[src/rtl/prn_chip_spreader_pkg.sv]
// Shared types and sizing helpers for the PRN chip spreader.
// Holds the FSM state encoding, the default code length and the counter-width helper.
package navicl1_pkg;

    typedef enum logic [1:0] {
        IDLE  = 2'd0,
        ARMED = 2'd1,
        RUN   = 2'd2
    } state_t;

    localparam int CODE_LEN_DEF = 1800;

    // Per-chip output event, registered as one bundle so every strobe shares an edge.
    typedef struct packed {
        logic chip_out;
        logic chip_valid;
        logic epoch_start;
        logic sym_start;
        logic underrun;
    } chip_evt_t;

    // $clog2 collapses to zero for a count of one; counters always need at least one bit.
    function automatic int cnt_w(input int n);
        return (n < 2) ? 1 : $clog2(n);
    endfunction

endpackage

[src/rtl/prn_chip_spreader_if.sv]
// Handshake and chip-stream bundle between the code/symbol source, the spreader and the modulator.
interface prn_chip_spreader_if
    import navicl1_pkg::*;
#(
    parameter int CODE_LEN = CODE_LEN_DEF
);

    logic [0:CODE_LEN-1] code_in;
    logic                code_valid;
    logic                code_ready;
    logic                start;
    logic                stop;
    logic                sym_in;
    logic                sym_valid;
    logic                sym_ready;
    logic                chip_out;
    logic                chip_valid;
    logic                epoch_start;
    logic                sym_start;
    logic                busy;
    logic                underrun;

    modport master (
        output code_in, code_valid, start, stop, sym_in, sym_valid,
        input  code_ready, sym_ready, chip_out, chip_valid, epoch_start,
               sym_start, busy, underrun
    );

    modport slave (
        input  code_in, code_valid, start, stop, sym_in, sym_valid,
        output code_ready, sym_ready, chip_out, chip_valid, epoch_start,
               sym_start, busy, underrun
    );

endinterface

[src/rtl/prn_chip_spreader_sym_slot.sv]
// One-entry navigation-symbol holding register: valid/ready fill side, consume pulse drain side.
module sym_slot (
    input  logic clk,
    input  logic rst_n,
    input  logic i_sym,
    input  logic i_sym_valid,
    output logic o_sym_ready,
    input  logic i_consume,
    output logic o_full,
    output logic o_sym
);

    logic r_full;
    logic r_sym;
    logic w_load;

    assign o_sym_ready = !r_full;
    assign w_load      = i_sym_valid && !r_full;
    assign o_full      = r_full;
    assign o_sym       = r_sym;

    // Drain is applied before fill so a same-edge load always leaves the slot holding the new symbol.
    always_ff @(posedge clk or negedge rst_n) begin
        if (!rst_n) begin
            r_full <= 1'b0;
            r_sym  <= 1'b0;
        end else begin
            if (i_consume) begin
                r_full <= 1'b0;
            end
            if (w_load) begin
                r_full <= 1'b1;
                r_sym  <= i_sym;
            end
        end
    end

endmodule

[src/rtl/prn_chip_spreader.sv]
// Latches one parallel PRN code block and replays it serially, one chip per strobe,
// XOR-spread with the current navigation data symbol.
module prn_chip_spreader
    import navicl1_pkg::*;
#(
    parameter int CODE_LEN       = CODE_LEN_DEF,
    parameter int CHIP_DIV       = 1,
    parameter int EPOCHS_PER_SYM = 2
)(
    input  logic              clk,
    input  logic              rst_n,
    prn_chip_spreader_if.slave io
);

    localparam int IDX_W = cnt_w(CODE_LEN);
    localparam int DIV_W = cnt_w(CHIP_DIV);
    localparam int EP_W  = cnt_w(EPOCHS_PER_SYM);

    localparam logic [IDX_W-1:0] IDX_LAST = IDX_W'(CODE_LEN - 1);
    localparam logic [DIV_W-1:0] DIV_LAST = DIV_W'(CHIP_DIV - 1);
    localparam logic [EP_W-1:0]  EP_LAST  = EP_W'(EPOCHS_PER_SYM - 1);

    state_t              r_state;
    logic [0:CODE_LEN-1] r_code;
    logic [IDX_W-1:0]    r_idx;
    logic [DIV_W-1:0]    r_div_cnt;
    logic [EP_W-1:0]     r_epoch_cnt;
    logic                r_cur_sym;
    logic                r_stop_req;
    chip_evt_t           r_evt;

    logic w_tick;
    logic w_sym_bnd;
    logic w_slot_full;
    logic w_slot_sym;
    logic w_slot_ready;
    logic w_consume;
    logic w_sym_eff;
    logic w_last_chip;
    logic w_halt;

    sym_slot u_sym_slot (
        .clk        (clk),
        .rst_n      (rst_n),
        .i_sym      (io.sym_in),
        .i_sym_valid(io.sym_valid),
        .o_sym_ready(w_slot_ready),
        .i_consume  (w_consume),
        .o_full     (w_slot_full),
        .o_sym      (w_slot_sym)
    );

    assign w_tick      = (r_state == RUN) && (r_div_cnt == DIV_LAST);
    assign w_sym_bnd   = w_tick && (r_idx == '0) && (r_epoch_cnt == '0);
    assign w_consume   = w_sym_bnd && w_slot_full;
    // A fresh symbol spreads the boundary chip itself; an empty slot spreads with zero.
    assign w_sym_eff   = w_sym_bnd ? (w_slot_full & w_slot_sym) : r_cur_sym;
    assign w_last_chip = w_tick && (r_idx == IDX_LAST);
    assign w_halt      = w_last_chip && (r_stop_req || io.stop);

    always_ff @(posedge clk or negedge rst_n) begin
        if (!rst_n) begin
            r_state     <= IDLE;
            r_code      <= '0;
            r_idx       <= '0;
            r_div_cnt   <= '0;
            r_epoch_cnt <= '0;
            r_cur_sym   <= 1'b0;
            r_stop_req  <= 1'b0;
            r_evt       <= '0;
        end else begin
            r_evt.chip_valid  <= w_tick;
            r_evt.epoch_start <= w_tick && (r_idx == '0);
            r_evt.sym_start   <= w_sym_bnd;
            r_evt.underrun    <= w_sym_bnd && !w_slot_full;
            if (w_tick) begin
                r_evt.chip_out <= r_code[r_idx] ^ w_sym_eff;
            end
            if (w_sym_bnd) begin
                r_cur_sym <= w_slot_full & w_slot_sym;
            end

            case (r_state)
                IDLE: begin
                    if (io.code_valid) begin
                        r_code  <= io.code_in;
                        r_state <= ARMED;
                    end
                end
                ARMED: begin
                    if (io.stop) begin
                        r_state <= IDLE;
                    end else if (io.start) begin
                        r_state     <= RUN;
                        r_idx       <= '0;
                        r_div_cnt   <= '0;
                        r_epoch_cnt <= '0;
                        r_stop_req  <= 1'b0;
                    end
                end
                RUN: begin
                    if (io.stop) begin
                        r_stop_req <= 1'b1;
                    end
                    if (w_tick) begin
                        r_div_cnt <= '0;
                        if (r_idx == IDX_LAST) begin
                            r_idx       <= '0;
                            r_epoch_cnt <= (r_epoch_cnt == EP_LAST) ? '0 : r_epoch_cnt + 1'b1;
                        end else begin
                            r_idx <= r_idx + 1'b1;
                        end
                    end else begin
                        r_div_cnt <= r_div_cnt + 1'b1;
                    end
                    // Halting only after the last chip keeps every emitted epoch whole.
                    if (w_halt) begin
                        r_state    <= IDLE;
                        r_stop_req <= 1'b0;
                    end
                end
                default: r_state <= IDLE;
            endcase
        end
    end

    assign io.code_ready  = (r_state == IDLE);
    assign io.busy        = (r_state == RUN);
    assign io.sym_ready   = w_slot_ready;
    assign io.chip_out    = r_evt.chip_out;
    assign io.chip_valid  = r_evt.chip_valid;
    assign io.epoch_start = r_evt.epoch_start;
    assign io.sym_start   = r_evt.sym_start;
    assign io.underrun    = r_evt.underrun;

endmodule

[src/flat_wrapper.sv]
// flat-port wrapper written by rule: the top's interface ports become plain ports
module prn_chip_spreader_flat import navicl1_pkg::*;
#(
    parameter int CODE_LEN       = CODE_LEN_DEF,
    parameter int CHIP_DIV       = 1,
    parameter int EPOCHS_PER_SYM = 2
)
  (clk, rst_n, io_code_in, io_code_valid, io_start, io_stop, io_sym_in, io_sym_valid, io_code_ready, io_sym_ready, io_chip_out, io_chip_valid, io_epoch_start, io_sym_start, io_busy, io_underrun);
  prn_chip_spreader_if #(.CODE_LEN(CODE_LEN)) io_i ();
  input  logic clk;
  input  logic rst_n;
  input wire logic [$bits(io_i.code_in)-1:0] io_code_in;
  input wire logic [$bits(io_i.code_valid)-1:0] io_code_valid;
  input wire logic [$bits(io_i.start)-1:0] io_start;
  input wire logic [$bits(io_i.stop)-1:0] io_stop;
  input wire logic [$bits(io_i.sym_in)-1:0] io_sym_in;
  input wire logic [$bits(io_i.sym_valid)-1:0] io_sym_valid;
  output wire logic [$bits(io_i.code_ready)-1:0] io_code_ready;
  output wire logic [$bits(io_i.sym_ready)-1:0] io_sym_ready;
  output wire logic [$bits(io_i.chip_out)-1:0] io_chip_out;
  output wire logic [$bits(io_i.chip_valid)-1:0] io_chip_valid;
  output wire logic [$bits(io_i.epoch_start)-1:0] io_epoch_start;
  output wire logic [$bits(io_i.sym_start)-1:0] io_sym_start;
  output wire logic [$bits(io_i.busy)-1:0] io_busy;
  output wire logic [$bits(io_i.underrun)-1:0] io_underrun;
  assign io_i.code_in = io_code_in;
  assign io_i.code_valid = io_code_valid;
  assign io_i.start = io_start;
  assign io_i.stop = io_stop;
  assign io_i.sym_in = io_sym_in;
  assign io_i.sym_valid = io_sym_valid;
  assign io_code_ready = io_i.code_ready;
  assign io_sym_ready = io_i.sym_ready;
  assign io_chip_out = io_i.chip_out;
  assign io_chip_valid = io_i.chip_valid;
  assign io_epoch_start = io_i.epoch_start;
  assign io_sym_start = io_i.sym_start;
  assign io_busy = io_i.busy;
  assign io_underrun = io_i.underrun;
  prn_chip_spreader #(.CODE_LEN(CODE_LEN), .CHIP_DIV(CHIP_DIV), .EPOCHS_PER_SYM(EPOCHS_PER_SYM)) u_core (.clk(clk), .rst_n(rst_n), .io(io_i));
endmodule
[config.mk]
export PLATFORM = ihp-sg13g2
export DESIGN_NAME = prn_chip_spreader_flat
export DESIGN_NICKNAME = d
export VERILOG_FILES = /design/src/rtl/prn_chip_spreader_pkg.sv /design/src/rtl/prn_chip_spreader_if.sv /design/src/rtl/prn_chip_spreader_sym_slot.sv /design/src/rtl/prn_chip_spreader.sv /design/src/flat_wrapper.sv
export SDC_FILE = /design/constraint.sdc
export NUM_CORES = 2
export LEC_CHECK = 0
export BUFFER_PORTS_ARGS = -buffer_cell sg13g2_buf_2
export CAP_MARGIN = 20
export CORE_AREA = 22 22 601 604
export DETAILED_ROUTE_END_ITERATION = 10
export DIE_AREA = 0 0 623 626
export GPL_TIMING_DRIVEN = 0
export PLACE_DENSITY = 0.7
export SKIP_CTS_REPAIR_TIMING = 1
export SLEW_MARGIN = 20
export SYNTH_ARGS = -nofsm -noshare
export SYNTH_HDL_FRONTEND = slang
export SYNTH_SLANG_ARGS = --single-unit
[constraint.sdc]
create_clock -name clk -period 2.2 [get_ports clk]
set_clock_uncertainty 0.2 [all_clocks]
set_input_delay 0.44 -clock clk [delete_from_list [all_inputs] [get_ports clk]]
set_output_delay 0.44 -clock clk [all_outputs]
set_load 0.01 [all_outputs]
* Word level (Yosys, flattened, before mapping)
Index checks and enable logic that the tools add are counted.
** Word-level totals
- Output and inout bits :: 8
- Flip-flop bits (word level) :: 1824
- Word-level logic and storage cells :: 81
- Bits of input ports :: 1807
** Cells by class
- Magnitude comparators :: 1
- $add $sub $neg :: 3
- Muxes and demuxes :: 27
- Reductions and logical operators :: 20
- Bitwise operators :: 5
- Equal/unequal tests :: 11
** Operators with widths (count)
- $mux W11 :: 4
- $pmux W11 S2 :: 1
- $mux W1 :: 13
- $ge A12 B12 Y1 const B :: 1
- $not A11 Y12 :: 1
- $add A11 B1 Y11 const B :: 1
- $bmux W1 S11 :: 1
- $eq A11 B11 Y1 const B :: 1
- $logic_not A11 Y1 :: 1
- $logic_and A1 B1 Y1 :: 8
- $mux W2 :: 4
- $reduce_and A4 Y1 :: 2
- $ne A2 B1 Y1 const B :: 3
- $ne A2 B2 Y1 const B :: 3
- $pmux W1 S2 :: 3
- $pmux W2 S3 :: 1
- $reduce_and A3 Y1 :: 2
- $reduce_and A5 Y1 :: 1
- $reduce_bool A2 Y1 :: 2
- $ne A3 B2 Y1 const B :: 1
- $ne A3 B3 Y1 const B :: 1
- $add A1 B1 Y1 const B :: 2
- $eq A2 B1 Y1 const B :: 1
- $eq A2 B2 Y1 const B :: 1
- 7 further kinds :: 8

* Longest topological paths before layout
- Depth in word-level cells :: 7
- Gate-level depth with buffers :: 15
- Depth with buffers taken out :: 10

* Hierarchy
From an unflattened synthesis, not the netlist that was laid out.
** Unflattened totals
- Cells, all modules :: 5422
- Area total of the unflattened synthesis :: 153311.6 um^2
** Modules (own cells, without submodules)
- prn_chip_spreader :: area an instance 153159.2 um^2, instances 1, seq. area each 89208.6 um^2, cells an instance 5415
- sym_slot :: area an instance 152.4 um^2, instances 1, seq. area each 98.0 um^2, cells an instance 7

* Worst setup path before layout
Ideal clock, no wire load.
- Path type :: register -> register
- Start point :: register u_core.r_idx[2]
- End point :: register, netlist name u_core.io.chip_out
- Required time :: 1872 ps
- Path buffers :: 3
- Setup slack :: 283 ps
- Setup time :: 128 ps
- Clock period less this slack :: 1917 ps
- Arrival time :: 1590 ps
- Stages on the path, launching flop included :: 13
- Cell sequence :: dfrbpq_1 > buf_16 > buf_16 > buf_16 > mux4_1 > mux2_1 > mux4_1 > a221oi_1 > a221oi_1 > nor4_2 > a221oi_1 > xnor2_1 > o21ai_1
** Between the ends
- Cells in the longest elaborated chain, start to end :: 5
- Elaborated cells between the ends (all ways) :: 9
- Those cells by class :: 4 x mux; 2 x bitwise; 3 x reduce/logical
** Ends and longest elaborated chain
- start: declaration :: RTL line prn_chip_spreader.sv:25 : logic [IDX_W-1:0] r_idx;
- start signal: assignment :: RTL line prn_chip_spreader.sv:111 : r_idx <= r_idx + 1'b1;
- $not A11 Y12 (not written as such) / $logic_not A11 Y1 (equally long branches) :: RTL line prn_chip_spreader.sv:77, prn_chip_spreader.sv:54
- $bmux W1 S11 / $logic_and A1 B1 Y1 (equally long branches) :: RTL line prn_chip_spreader.sv:77, prn_chip_spreader.sv:54
- $mux W1 (not written as such) / $logic_and A1 B1 Y1 (equally long branches) :: RTL line prn_chip_spreader.sv:77, prn_chip_spreader.sv:54
- $mux W1, on equally long branches :: RTL line prn_chip_spreader.sv:77, prn_chip_spreader.sv:57
- $xor A1 B1 Y1 (*) :: RTL line prn_chip_spreader.sv:77 : r_evt.chip_out <= r_code[r_idx] ^ w_sym_eff;
Mark *: on every way between the ends. The rest lies on a longest branch, timed or not. The select of a mux whose other input is x is not followed.
A chain may end at the register's enable or synchronous reset.

* Worst setup path after layout
- Start point :: register u_core.r_idx[2]
- End point :: register, netlist name u_core.io.chip_out
** Between the ends
- Cells in the longest elaborated chain, start to end :: 5
- Elaborated cells between the ends (all ways) :: 9
- Those cells by class :: 4 x mux; 2 x bitwise; 3 x reduce/logical
** Ends and longest elaborated chain (RTL line)
- $not A11 Y12 (not written as such) / $logic_not A11 Y1 (equally long branches) :: prn_chip_spreader.sv:77, prn_chip_spreader.sv:54
- $bmux W1 S11 / $logic_and A1 B1 Y1 (equally long branches) :: prn_chip_spreader.sv:77, prn_chip_spreader.sv:54
- $mux W1 (not written as such) / $logic_and A1 B1 Y1 (equally long branches) :: prn_chip_spreader.sv:77, prn_chip_spreader.sv:54
- $mux W1, on equally long branches :: prn_chip_spreader.sv:77, prn_chip_spreader.sv:57
- $xor A1 B1 Y1 (*) :: prn_chip_spreader.sv:77
Marks and branches as above.

==> impl_results.md <==
* Status: finished, violations left
* Failing checks: hold timing, fanout limit, setup timing
* Area delta synth->final at 44.6%
* Static leakage at 9740 nW
* Reg clk slew, reported paths at 0.03 ns
* Count of different cell masters after synthesis at 36
* DRC at 0
* FMAX at 0.298 GHz
* Max-fanout violation count at 4
* Setup Crit Path Kind: flip-flop to flip-flop
* Share of cells above drive strength 1 at 27.5%
* Initial antenna violation count at 43
* Antenna Violating Nets Remaining at 0
* Placed instance count at 7757
* Port buffer count at 1814
* Fin crit period at 3.36 ns
* Worst Hold Class: input port to flip-flop
* Synth top cells by count: mux2_1 (1895), dfrbpq_1 (1823), mux4_1 (448)
* Setup slack, reg-to-reg at -1.16 ns
* Cell taking the most area after synthesis: dfrbpq_1
* DR iter-0 viols at 8891
* Tapcells at 0
* Final core utilization at 66.2%
* Unrepaired setup endpoints after global routing: yes
* Syn_nets at 7065
* Post-synth top area share at 58.2%
* Inserted Clock Buffers at 309
* Ys Warns at 1
* WL per Instance at 73.2 microns
* Primary FF master, synth: dfrbpq_1
* Top reg by flops: u_core.r_code
* Worst EP required at 2.34 ns
* Max reg flops at 1800
* Initial Util at 45.8%
* First-pass GRT wire length at 802000 microns
* DIE AREA at 390000 sq um
* Setup WS pre-CTS at -3.69 ns
* Final worst setup slack at -1.16 ns
* Slew headroom at 71.7%
* Power, Total at 166 mW
* Sum of negative setup slack at -8.37 ns
* Finished Layout Cells at 9829
* CTS sink cnt at 1823
* Top flop regs: u_core.r_code: 1800 flops, u_core.r_idx: 11 flops, u_core.r_state: 2 flops
* Crit end category: flip-flop
* Synth Register Bits at 1823
* WL final at 719000 microns
* Most frequent cell after synthesis: mux2_1
* Fin. Hold Viols at 25
* Nets at 11592
* Worst setup SP type: flip-flop
* Core box area at 335000 sq um
* Clock Latency Late Sink at 0.48 ns
* TritonCTS clock tree: built
* Detailed-router iteration count before antenna repair at 5
* Register area share after synthesis at 58.2%
* Vias in the first global route at 63309
* Mapped cell area at 153000 sq um
* Clock Path Buffers at 4
* Critical Path Fanout Max at 8
* I/O pin count at 1815
* Final Setup Violations at 261
* Final Cycle Share at 153%
* Placement Cell Area at 175000 sq um
* Width of the die at 623 microns
* Mapped Avg Cell Area at 29.2 sq um
* CTS Root Cell: buf_16
* H-tree Lvls at 6
* Largest net degree at the start of global routing at 17
* Row count at 153
* Global route overflow at 0
* Hold_ws at -0.0217 ns
* Synth Instances at 5258
* Total GRT Usage at 20.6%
* Slew Viols, Final at 0
* Hpwl dp at 548000 microns
* Worst IR drop on VDD at 21500 uV
* Die height at 626 microns
* Top cells by area, synth: dfrbpq_1 (58%), mux2_1 (22%), mux4_1 (11%), buf_8 (1.4%), buf_16 (1.1%)
* Maxcap violations at 0
* Drt via density at 7.69
* Power Density at 747 nW/um^2
* Final Cell Area at 222000 sq um
* Worst Tran Pin Value at 0.709 ns
* Gp weighted congestion at 0.656
* Via count at 75633
* Arr. time, crit path at 3.50 ns
[report_power, final]
group	internal, mW	total (mW)	switching (mW)
registers	67.5	74.6	7.13
logic	30.4	57.1	26.7
clock network	22.3	33.8	11.5
[layout make-up]
class                   count  area, sq um
fillers                 13021       113000
flip-flops and latches   1823        89300
multi-input cells        2997        57900
repair buffers           4220        52100
clock buffers             337        15300
plain buffers             417         7040
inverters                  17         99.8
diodes                     17         92.5
clock inverters             1         5.44
[kinds of logic after synthesis]
logic type	Yosys count	synth area share, %
multiplexers	2343	33.5
flip-flops	1823	58.2
AND/OR/NAND/NOR	428	2.52
XOR/XNOR	1	0.00946
AO/OA/AOI/OAI	225	1.48
buffers and inverters	438	4.21
[layer usage]
metal	GRT usage, %	routed length [microns]	vias up
Metal1	-	-	30841
Metal2	45.2	324000	38829
Metal3	35.4	317000	5708
Metal4	2.47	72300	255
Metal5	0.528	5820	-
[cells in the final DEF (no fill, tap or decap), types with 6 or more instances in the layout]
cell type	instances
antennanp	17
a221oi_1	32
buf_8	133
buf_16	446
buf_2	1970
dlygate4sd3_1	1636
nor3_1	32
a22oi_1	23
nand3b_1	9
nand2_1	49
nor2b_1	14
or2_1	31
nand4_1	11
nand2_2	6
nor4_2	17
nor2_1	96
o21ai_1	127
or3_1	8
nor3_2	6
nand3_1	31
mux4_1	448
nor4_1	32
buf_1	692
and2_1	18
mux2_1	1894
dfrbpq_1	1820
inv_1	16
nand2b_1	52
a21oi_1	33
buf_4	97
[worst paths after layout]
kind | startpoint | to | cells after the start
max in group asynchronous | rst_n | u_core.r_code[1699] | 7
hold reg to reg | u_core.io.chip_out | u_core.io.chip_out | 2
min in group asynchronous | rst_n | u_core.r_code[217] | 2
hold / removal | io_code_in[1536] | u_core.r_code[263] | 2
setup / recovery | u_core.r_idx[2] | u_core.io.chip_out | 17
setup reg to reg | u_core.r_idx[2] | u_core.io.chip_out | 17
[critical path, cell delays in order (launching register included)]
cell and delay (ns):
dfrbpq_2 0.24, buf_16 0.11, buf_8 0.12, buf_16 0.11
buf_16 0.10, buf_16 0.09, buf_8 0.14, buf_16 0.11
buf_16 0.10, nand2b_1 0.06, o21ai_1 0.18, a22oi_1 0.16
a221oi_1 0.32, a221oi_1 0.24, nor4_2 0.41, a221oi_1 0.29
xnor2_1 0.15, o21ai_1 0.09
Power figures use the tool's default switching activity.
